$ cat src/rtl/fetch_decode_stage.sv
// PC generation, instruction fetch addressing and IF/ID register for the RV32 pipeline.
// A one-entry hold buffer hides the synchronous BRAM read latency across decode stalls.
module fetch_decode_stage #(
  parameter int              XLEN      = 32,
  parameter logic [XLEN-1:0] RESET_PC  = '0,
  parameter logic [31:0]     NOP_INSTR = 32'h0000_0013
) (
  input  logic            clk,
  input  logic            rst,
  input  logic            StallF,
  input  logic            StallD,
  input  logic            PCSrc_E,
  input  logic [XLEN-1:0] PCTarget_E,
  output logic [XLEN-1:0] imem_addr,
  input  logic [31:0]     imem_rdata,
  output logic [XLEN-1:0] PCF,
  output logic [XLEN-1:0] PCD,
  output logic [XLEN-1:0] PCPlus4D,
  output logic [31:0]     InstrD,
  output logic            ValidD
);

  localparam logic [XLEN-1:0] PC_STEP = XLEN'(3'd4);

  logic [XLEN-1:0] pcf_q, pcf_d;
  logic [XLEN-1:0] pcd_q, pcd_d;
  logic [XLEN-1:0] pcplus4d_q, pcplus4d_d;
  logic            validd_q, validd_d;
  logic            hold_valid_q, hold_valid_d;
  logic [31:0]     instr_hold_q, instr_hold_d;
  logic [XLEN-1:0] pcf_plus4_s;

  // Next-state logic: redirect beats stall for both the PC and the IF/ID slot
  always_comb begin
    pcf_plus4_s  = pcf_q + PC_STEP;
    pcf_d        = pcf_q;
    pcd_d        = pcd_q;
    pcplus4d_d   = pcplus4d_q;
    validd_d     = validd_q;
    hold_valid_d = hold_valid_q;
    instr_hold_d = instr_hold_q;

    if (PCSrc_E) begin
      pcf_d = {PCTarget_E[XLEN-1:2], 2'b00};
    end else if (StallF) begin
      pcf_d = pcf_q;
    end else begin
      pcf_d = pcf_plus4_s;
    end

    if (PCSrc_E) begin
      validd_d = 1'b0;
    end else if (StallD) begin
      validd_d = validd_q;
    end else begin
      pcd_d      = pcf_q;
      pcplus4d_d = pcf_plus4_s;
      validd_d   = 1'b1;
    end

    // The BRAM re-reads PCF while stalled, so the decode word is captured on the first stalled edge only
    if (PCSrc_E || !StallD) begin
      hold_valid_d = 1'b0;
    end else if (!hold_valid_q) begin
      hold_valid_d = 1'b1;
      instr_hold_d = imem_rdata;
    end else begin
      hold_valid_d = 1'b1;
    end
  end

  // State registers with synchronous reset
  always_ff @(posedge clk) begin
    if (rst) begin
      pcf_q        <= RESET_PC;
      pcd_q        <= '0;
      pcplus4d_q   <= '0;
      validd_q     <= 1'b0;
      hold_valid_q <= 1'b0;
      instr_hold_q <= NOP_INSTR;
    end else begin
      pcf_q        <= pcf_d;
      pcd_q        <= pcd_d;
      pcplus4d_q   <= pcplus4d_d;
      validd_q     <= validd_d;
      hold_valid_q <= hold_valid_d;
      instr_hold_q <= instr_hold_d;
    end
  end

  // Decode instruction select: bubble, held word, or live BRAM data
  always_comb begin
    InstrD = imem_rdata;
    if (!validd_q) begin
      InstrD = NOP_INSTR;
    end else if (hold_valid_q) begin
      InstrD = instr_hold_q;
    end else begin
      InstrD = imem_rdata;
    end
  end

  assign imem_addr = pcf_q;
  assign PCF       = pcf_q;
  assign PCD       = pcd_q;
  assign PCPlus4D  = pcplus4d_q;
  assign ValidD    = validd_q;

endmodule
$ cat config.mk
export PLATFORM = ihp-sg13g2
export DESIGN_NAME = fetch_decode_stage
export DESIGN_NICKNAME = d
export VERILOG_FILES = /design/src/rtl/fetch_decode_stage.sv
export SDC_FILE = /design/constraint.sdc
export NUM_CORES = 1
export LEC_CHECK = 0
export ABC_CLOCK_PERIOD_IN_PS = 3500
export BUFFER_PORTS_ARGS = -buffer_cell sg13g2_buf_2
export CORE_ASPECT_RATIO = 1.25
export CORE_MARGIN = 24
export CORE_UTILIZATION = 40
export DETAILED_ROUTE_END_ITERATION = 7
export GPL_ROUTABILITY_DRIVEN = 0
export PLACE_DENSITY = 0.76
export SLEW_MARGIN = 20
export SYNTH_ARGS = -nofsm -noshare
export SYNTH_HDL_FRONTEND = slang
export SYNTH_SLANG_ARGS = --single-unit
$ cat constraint.sdc
create_clock -name clk -period 3.5 [get_ports clk]
set_input_delay 0.35 -clock clk [delete_from_list [all_inputs] [get_ports clk]]
set_output_delay 0.35 -clock clk [all_outputs]
set_load 0.01 [all_outputs]
==> run summary, run 1 <==
Run status: complete, but fails checks
Violated checks: fanout limit
Cell Area, Synth: 0.01273 mm2
Most common library cells after synthesis: nand2_1 (151), dfrbpq_1 (124), a21oi_1 (111), buf_1 (84), xnor2_1 (49)
Relative slew margins: 75.67%
Core Rows: 52
Setup Viol. Count Final: 0
Worst path most repeated cell: buf_1
Endpoint class of the critical path: output port
Die Ht: 247.4 um
Root Driver: buf_8
Slowest-stage cell, CP: buf_1
Via count: 6162
Max Cap Viol: 0
Most common cell in the netlist: nand2_1
Num ports: 230
HPWL after DPL: 24260 um
Seq/Total Area, Yosys: 47.73%
First-pass GRT wire length: 45690 um
Synth top area share: 47.73%
RR Startpoint: PCF[5]$_SDFFE_PP0P_
Critical Path Fanout Max: 8
Unrepaired setup endpoints after global routing: no
Synth Instances: 795
Worst-path cell chain: buf_1 -> buf_1 -> buf_1 -> mux2_1 -> and2_1 -> buf_2
Reg2reg path depth: 6
Initial Util: 40.63%
Seq pwr share: 48.1%
Initial antenna violation count: 0
Port Buffers: 219
Hold-fix buffers at CTS: 0
Multi-input gate area: 0.005449 mm2
Vias/cell: 5.307
Die ar.: 0.05135 mm2
Post-DRT Antenna Nets: 0
Pins over their fanout limit: 1
Hold Vio Cnt, Final: 0
Fin cells: 1161
Number of remaining DRC errors: 0
Final wirelength: 30350 um
Worst reg-to-reg setup slack: 1.73 ns
Pint: 3.481 mW
Antenna diode count: 0
Comb pwr share: 6.9%
Synth Warn #: 1
Achievable Freq: 0.5160 GHz
Mean Syn Cell Area: 16.01 um2
DRT Pass-1 Iters: 4
Leading area contributor after synthesis: dfrbpq_1
P per Cell Area: 255.2 mW/mm2
RR Endpoint: PCF[28]$_SDFFE_PP0P_
H-tree depth: 5
Fin. max-slew vios: 0
Largest net degree at the start of global routing: 17
Hold Path Class: primary input to flop
Die Wd: 207.5 um
Slowest stage delay, CP: 0.24 ns
Worst-margin pin slew: 0.6101 ns
Post-CTS setup buffer count: 0
Synthesis-stage register bit count: 124
Crit path buf inv count: 4
Reg clk slew, reported paths: 0.03 ns
P&R area growth vs syn: 30.57%
Tapcell Cnt: 0
Worst hold path depth: 3
TritonCTS clock tree: done
Startpoint types: flop
Total core area: 0.03132 mm2
Kind of cell adding the most delay to the critical path: buffers and inverters
CP Class: flop to output port
Drt initial violations: 318
Setup TNS: 0 ns
CP arrival: 1.59 ns
Final Critical Period: 1.938 ns
Gr ovfl total: 0
Clk pwr share: 45.0%
Clk sinks: 124
Clk buf depth: 3
Layout Utilization: 53.05%
Num CTS Buffers: 49
Synth top area cells: dfrbpq_1 (48%), nand2_1 (8.6%), a21oi_1 (7.9%)
Switch Pwr: 757.9 uW
Sequential Area: 0.006075 mm2
WL/cell: 26.14 um
Placed cell count: 1108
Lkg Pwr: 1017 nW
GRT Overall Usage: 7.902%
Worst skew pair latency: 0.37 ns
Tcrit/Tclk final: 55.37%
Final Power: 4.240 mW
Worst Min Path Start: PCTarget_E[18]
Synth Flop Type: dfrbpq_1
CP Data Required Time: 3.15 ns
Distinct cell type count after synthesis: 32
Clock Skew: 0.005091 ns
Vias in the first global route: 6547
Post-layout nets: 1228
Post-CTS resize count: 0
Sw Share: 17.88%
Hold EP: PCF[18]$_SDFFE_PP0P_
Filler instances: 1802
Ratio of cells with drive above 1 in the final layout: 24.98%
Max IR drop VDD: 0.004839 V
[power groups by stage]
stage          Clock [mW]  Sequential (mW)  Combinational (mW)
2_1_floorplan           0             2.05               0.180
4_1_cts              1.93             2.04               0.295
3_3_place_gp            0             2.05               0.289
3_5_place_dp            0             2.05               0.293
5_1_grt              2.00             2.05               0.329
6_report             1.91             2.04               0.293
[cells in the final DEF, fill, tap and decap left out, types with 12 or more instances in the layout]
| cell type | count |
|---|---|
| nor3_1 | 20 |
| buf_1 | 79 |
| buf_8 | 33 |
| and2_1 | 38 |
| nand3_1 | 18 |
| buf_16 | 16 |
| inv_1 | 13 |
| o21ai_1 | 45 |
| mux2_1 | 29 |
| nand2_1 | 151 |
| nor2_1 | 26 |
| a21oi_1 | 111 |
| xnor2_1 | 49 |
| buf_2 | 219 |
| tiehi | 124 |
| nor3_2 | 12 |
| dfrbpq_1 | 124 |
[kinds of logic (layout without fill, tap and decap cells)]
logic type                after synthesis  in the layout  share of synthesized area (%)
xor gates and xnor gates               56             56                          6.387
other                                   2            132                         0.1141
buffers and inverters                 124            360                          9.338
and+or+nand+nor                       303            303                          21.07
muxes                                  29             29                          4.135
AOI/OAI and AO/OA                     157            157                          11.22
DFF                                   124            124                          47.73
[metrics by stage]
stage | cell area, um2 | setup WS, ns | hold WS, ns
3_3_place_gp | 15090 | 1.692 | 0.2862
5_1_grt | 16620 | 1.429 | 0.1311
4_1_cts | 16620 | 1.535 | 0.1329
6_report | 16620 | 1.562 | 0.1521
2_1_floorplan | 13670 | 2.208 | 0.2777
3_5_place_dp | 15090 | 1.678 | 0.2902
[worst max path at each step]
| stage | cells past startpoint | slack (ns) | start | to |
|---|---|---|---|---|
| 2_1_floorplan | 9 | 2.21 | StallF | PCF[27]$_SDFFE_PP0P_ |
| 3_3_place_gp | 7 | 1.69 | PCSrc_E | PCD[20]$_SDFFE_PP0P_ |
| 3_5_place_dp | 7 | 1.68 | PCSrc_E | PCD[21]$_SDFFE_PP0P_ |
| 4_1_cts | 6 | 1.53 | hold_valid_q$_SDFF_PP0_ | InstrD[24] |
| 5_1_grt | 6 | 1.43 | hold_valid_q$_SDFF_PP0_ | InstrD[24] |
| 6_report | 6 | 1.56 | hold_valid_q$_SDFF_PP0_ | InstrD[24] |
[cell type report]
class,count,share of cell area [%]
repair buffers,298,15.41
multi-input cells,545,32.79
inverters,9,0.2948
clock buffers,49,9.052
tie cells,132,5.765
flip-flops and latches,124,36.56
clock inverters,4,0.1310
[worst reg2reg max path, stage by stage (launching register included)]
cell	delay (ns)
dfrbpq_1	0.27
nand4_1	0.42
or2_1	0.30
buf_1	0.24
nor4_2	0.20
xnor2_1	0.14
a21oi_1	0.08
[flip-flops by register name (all words and copies together), names as in the netlist]
name and flops:
PCD 30, PCF 30, PCPlus4D 30, ValidD 1, hold_valid_q 1, instr_hold_q 32
[metal layers]
layer | track usage (%) | wire [um] | up-vias
Metal2 | 19.64 | 16310 | 2765
Metal1 | - | - | 3300
Metal4 | 0.05925 | 497 | 0
Metal5 | 0 | 0 | -
Metal3 | 12.58 | 13540 | 97
Note: power is estimated with default switching activity, not from simulation.
==> run 2: changes to the inputs <==
--- a/config.mk
+++ b/config.mk
@@ -5,14 +5,14 @@
 export SDC_FILE = /design/constraint.sdc
 export NUM_CORES = 1
 export LEC_CHECK = 0
-export ABC_CLOCK_PERIOD_IN_PS = 3500
+export ABC_CLOCK_PERIOD_IN_PS = 1700
 export BUFFER_PORTS_ARGS = -buffer_cell sg13g2_buf_2
 export CORE_ASPECT_RATIO = 1.25
 export CORE_MARGIN = 24
 export CORE_UTILIZATION = 40
 export DETAILED_ROUTE_END_ITERATION = 7
 export GPL_ROUTABILITY_DRIVEN = 0
-export PLACE_DENSITY = 0.76
+export PLACE_DENSITY = 0.79
 export SLEW_MARGIN = 20
 export SYNTH_ARGS = -nofsm -noshare
 export SYNTH_HDL_FRONTEND = slang
==> constraint.sdc (replaced) <==
create_clock -name clk -period 1.7 [get_ports clk]
set_input_delay 0.17 -clock clk [delete_from_list [all_inputs] [get_ports clk]]
set_output_delay 0.17 -clock clk [all_outputs]
set_load 0.01 [all_outputs]
==> run summary, run 2 (same netlist as run 1, synthesis figures left out) <==
Run status: complete, but fails checks
Die ar.: 0.05135 mm2
Die Ht: 247.4 um
Port Buffers: 219
Worst skew pair latency: 0.36 ns
Most common cell after layout, fill and taps aside: buf_2
Num ports: 230
Worst-margin pin slew: 0.4986 ns
Vias/cell: 5.399
First-pass GRT wire length: 49640 um
Achievable Freq: 0.6335 GHz
H-tree depth: 5
Max IR drop VDD: 0.009522 V
Crit path buf inv count: 3
Clock Skew: 0.003102 ns
Crit path capture: InstrD[23]
Startpoint types: flop
P&R area growth vs syn: 38.68%
Crit path from: hold_valid_q$_SDFF_PP0_
Reg2reg path depth: 7
CP arrival: 1.41 ns
HPWL after DPL: 25350 um
Gr ovfl total: 0
Largest register FFs: 32
Via count: 6662
Post-layout nets: 1301
Clk sinks: 124
Hold Vio Cnt, Final: 0
Worst reg-to-reg setup slack: 0.26 ns
Ratio of cells with drive above 1 in the final layout: 24.39%
Lkg Pwr: 986.0 nW
Setup Viol. Count Final: 0
Clk buf depth: 3
Tapcell Cnt: 0
Final Power: 8.797 mW
Die Wd: 207.5 um
Pins over their fanout limit: 1
Unrepaired setup endpoints after global routing: no
Post-CTS setup buffer count: 0
Core Rows: 52
Relative slew margins: 80.12%
Tcrit/Tclk final: 92.86%
Vias in the first global route: 6826
Total core area: 0.03132 mm2
CP Class: flop to output port
WL/cell: 26.67 um
Hold Path Class: primary input to flop
RR Endpoint: PCPlus4D[22]$_SDFFE_PP0P_
Slowest-stage cell, CP: dfrbpq_1
Initial Util: 40.63%
Reg clk slew, reported paths: 0.02 ns
P per Cell Area: 498.5 mW/mm2
Final Hold Slack: 0.02228 ns
Worst-path cell chain: buf_1 -> buf_1 -> mux2_1 -> and2_1 -> buf_2
TritonCTS clock tree: done
Num CTS Buffers: 49
Drt initial violations: 332
Number of remaining DRC errors: 0
DRT Pass-1 Iters: 5
Kind of cell adding the most delay to the critical path: buffers and inverters
Most frequent cells in the layout: buf_2 (228), nand2_1 (151), dfrbpq_1 (124), tiehi (124), a21oi_1 (111)
Post-DRT Antenna Nets: 0
Endpoint class of the critical path: output port
Largest reg by FF count: instr_hold_q
Worst path most repeated cell: buf_1
Root Driver: buf_8
Antenna diode count: 0
Slowest stage delay, CP: 0.23 ns
Violated checks: fanout limit
Critical Path Fanout Max: 8
RR Startpoint: PCF[15]$_SDFFE_PP0P_
Fin. max-slew vios: 0
Final Critical Period: 1.579 ns
GRT Overall Usage: 8.518%
Stages on the worst setup path: 5
Largest net degree at the start of global routing: 17
Max Cap Viol: 0
Setup TNS: 0 ns
Final wirelength: 32910 um
Initial antenna violation count: 0
CP Data Required Time: 1.53 ns
-- run 2: cell types whose count changed in the layout (fill, tap and decap cells not counted), sizes merged --
cell         delta
dlygate4sd3    +50
buf            +23
-- run 2: how the worst min path moves through the flow --
stage / startpoint / end / slack, ns / depth (start not counted)
after floorplan: StallD / hold_valid_q$_SDFF_PP0_ / 0.26 / 1
after global placement: instr_hold_q[6]$_SDFFE_PP0N_ / instr_hold_q[6]$_SDFFE_PP0N_ / 0.29 / 2
after detailed placement: instr_hold_q[15]$_SDFFE_PP0N_ / instr_hold_q[15]$_SDFFE_PP0N_ / 0.29 / 2
after CTS: PCTarget_E[25] / PCF[25]$_SDFFE_PP0P_ / 0.0003 / 3
after global routing: imem_rdata[1] / instr_hold_q[1]$_SDFFE_PP1N_ / 0.001 / 3
final: imem_rdata[1] / instr_hold_q[1]$_SDFFE_PP1N_ / 0.02 / 3
-- run 2: where the power goes --
| group | switching [mW] | internal (mW) |
|---|---|---|
| combinational | 0.380 | 0.332 |
| clock | 1.10 | 2.79 |
| sequential | 0.0799 | 4.12 |
| total | 1.56 | 7.24 |
-- run 2: repair_timing --
action | 4_1_cts | 5_1_grt
gates resized for setup | 0 | 2
hold buffers | 50 | 0
hold endpoints to repair | 50 | 0
setup endpoints to repair | 0 | 12
-- run 2: layout make-up --
type                    count  area (um2)
fillers                  1658       13680
repair buffers            371        3593
tie cells                 132       958.0
flip-flops and latches    124        6075
clock inverters             4       21.77
multi-input cells         545        5449
inverters                   9       48.99
clock buffers              49        1504
-- run 2: per-layer routing --
metal	vias up	wire [um]	GRT usage [%]
Metal1	3454	-	-
Metal2	3044	17870	21.74
Metal3	162	13920	12.94
Metal4	2	1116	0.2793
Metal5	-	4	0
-- run 2: worst reg2reg max path, stage by stage (launching register included) --
cell	delay, ns
dfrbpq_1	0.27
and4_2	0.24
nand4_1	0.09
buf_1	0.14
buf_1	0.20
nor3_1	0.17
xnor2_1	0.12
a21oi_1	0.08
-- run 2: through the flow --
step	instances	utilization [%]	instance area [um2]	setup slack (ns)
6_report	1234	56.34	17650	0.1214
4_1_cts	1234	56.33	17650	0.08600
3_3_place_gp	1131	48.85	15300	0.2652
5_1_grt	1234	56.34	17650	0.008128
2_1_floorplan	925	-	13670	0.4676
3_5_place_dp	1131	48.85	15300	0.2522
==> run 3: changes to the inputs <==
--- a/config.mk
+++ b/config.mk
@@ -7,13 +7,16 @@
 export LEC_CHECK = 0
 export ABC_CLOCK_PERIOD_IN_PS = 1700
 export BUFFER_PORTS_ARGS = -buffer_cell sg13g2_buf_2
+export CELL_PAD_IN_SITES_DETAIL_PLACEMENT = 1
+export CELL_PAD_IN_SITES_GLOBAL_PLACEMENT = 1
 export CORE_ASPECT_RATIO = 1.25
 export CORE_MARGIN = 24
-export CORE_UTILIZATION = 40
+export CORE_UTILIZATION = 37
 export DETAILED_ROUTE_END_ITERATION = 7
 export GPL_ROUTABILITY_DRIVEN = 0
-export PLACE_DENSITY = 0.79
+export PLACE_DENSITY = 0.9
 export SLEW_MARGIN = 20
 export SYNTH_ARGS = -nofsm -noshare
 export SYNTH_HDL_FRONTEND = slang
 export SYNTH_SLANG_ARGS = --single-unit
+export TNS_END_PERCENT = 5
==> run summary, run 3 (same netlist as run 1, synthesis figures left out) <==
Metal4 GRT Util: 0.1935%
HPWL after DPL: 27830 um
Startpoint types: flop
Busiest layer in global routing: Metal2
First-pass GRT wire length: 56660 um
Reg clk slew, reported paths: 0.02 ns
GRT Metal2 Usage: 25.11%
CP Data Required Time: 1.53 ns
Endpoint class of the critical path: output port
Vias/cell: 5.492
Total core area: 0.03380 mm2
Num CTS Buffers: 49
Clk sinks: 124
Largest register FFs: 32
Achievable Freq: 0.6328 GHz
Critical Path Fanout Max: 8
Worst reg-to-reg setup slack: 0.18 ns
DRT Pass-1 Iters: 4
Hold Path Class: primary input to flop
Worst skew pair latency: 0.37 ns
Hold Vio Cnt, Final: 0
Violated checks: fanout limit
Cell Area, Placed: 0.01523 mm2
Comb pwr share: 8.2%
Sw Share: 18.58%
Max IR drop VDD: 0.01111 V
Port Buffers: 219
Most common cell after layout, fill and taps aside: buf_2
Filler instances: 2314
Initial Util: 37.65%
Fin. max-slew vios: 0
Number of remaining DRC errors: 0
Clk pwr share: 44.5%
Seq pwr share: 47.3%
Largest net degree at the start of global routing: 17
CP arrival: 1.41 ns
Setup Viol. Count Final: 0
Final Critical Period: 1.580 ns
TritonCTS clock tree: done
Post-CTS setup buffer count: 0
Pins over their fanout limit: 1
Layout Utilization: 52.05%
Final Hold Slack: 0.02094 ns
Final wirelength: 38190 um
Tcrit/Tclk final: 92.96%
WL/cell: 31.10 um
Relative slew margins: 86.06%
Die Ht: 255.4 um
Tapcell Cnt: 0
P per Cell Area: 505.3 mW/mm2
Pint: 7.237 mW
GRT Overall Usage: 9.273%
Core Rows: 54
CP Class: flop to output port
Clock Skew: 0.005218 ns
Antenna diode count: 0
Vias in the first global route: 7201
Drt initial violations: 332
Most frequent cells in the layout: buf_2 (230), nand2_1 (151), dfrbpq_1 (124), tiehi (124), a21oi_1 (111)
Placed cell count: 1124
Num ports: 230
Max Cap Viol: 0
Unrepaired setup endpoints after global routing: no
Initial antenna violation count: 0
Run status: complete, but fails checks
Clk buf depth: 3
Lkg Pwr: 1010 nW
Worst-margin pin slew: 0.3496 ns
Switch Pwr: 1.652 mW
Routing usage on Metal3: 13.08%
Post-layout nets: 1295
Gr ovfl total: 0
P&R area growth vs syn: 38.24%
H-tree depth: 5
Post-DRT Antenna Nets: 0
Via count: 6744
Setup TNS: 0 ns
Fin cells: 1228
Root Driver: buf_8
Ratio of cells with drive above 1 in the final layout: 24.59%
Largest reg by FF count: instr_hold_q
Post-Layout Inst Area: 0.01759 mm2
Die Wd: 213.9 um
Die ar.: 0.05461 mm2
## run 3: changes by cell type in the layout (fill, tap and decap cells not counted)
| cell | change |
|---|---|
| buf_2 | +2 |
| buf_4 | +1 |
| buf_1 | -8 |
| buf_8 | -2 |
| dlygate4sd3_1 | +1 |
## run 3: timing repair
| action | 4_1_cts | 5_1_grt |
|---|---|---|
| gates resized for setup | 0 | 1 |
| hold endpoints to repair | 48 | 1 |
| setup endpoints to repair | 0 | 1 |
| hold buffers | 50 | 1 |
## run 3: final cells by class
class | instances | area [um2] | area share, %
sequential | 124 | 6075 | 34.53
timing repair buffer | 365 | 3536 | 20.10
tie | 132 | 958.0 | 5.446
inverter | 9 | 48.99 | 0.2785
clock inverter | 4 | 21.77 | 0.1238
clock buffer | 49 | 1504 | 8.550
multi-input combinational | 545 | 5449 | 30.97
## run 3: metrics by stage
step / power (mW) / setup WS (ns)
final: 8.889 / 0.1197
after detailed placement: 4.864 / 0.1704
after CTS: 8.906 / 0.09676
after global placement: 4.837 / 0.2296
after floorplan: 4.590 / 0.4676
after global routing: 9.175 / 0.01243
## run 3: layer usage
layer / vias up / part of all wire (%) / wire [um]
Metal1: 3438 / - / -
Metal5: - / 0 / 0
Metal4: 0 / 2.4 / 932
Metal3: 123 / 40 / 15090
Metal2: 3183 / 58 / 22160
## run 3: worst paths after layout
kind                            cells past startpoint               startpoint                    to
worst max-delay path                                6  hold_valid_q$_SDFF_PP0_             InstrD[4]
worst min-delay path                                3           PCTarget_E[29]  PCF[29]$_SDFFE_PP0P_
worst max register to register                      6      PCF[4]$_SDFFE_PP0P_  PCF[25]$_SDFFE_PP0P_
worst min register to register                      2     PCD[30]$_SDFFE_PP0P_  PCD[30]$_SDFFE_PP0P_
## run 3: critical path, stage by stage, from the launching register on
cell	delay [ns]
dfrbpq_1	0.29
buf_2	0.19
buf_2	0.16
buf_1	0.11
nand2b_1	0.08
nand3_1	0.10
buf_2	0.11
## run 3: power groups by stage
stage          combinational (mW)  clock, mW  sequential (mW)
2_1_floorplan               0.370          0             4.22
3_3_place_gp                0.615          0             4.22
3_5_place_dp                0.635          0             4.23
4_1_cts                     0.715       3.99             4.20
5_1_grt                     0.806       4.15             4.22
6_report                    0.732       3.95             4.20
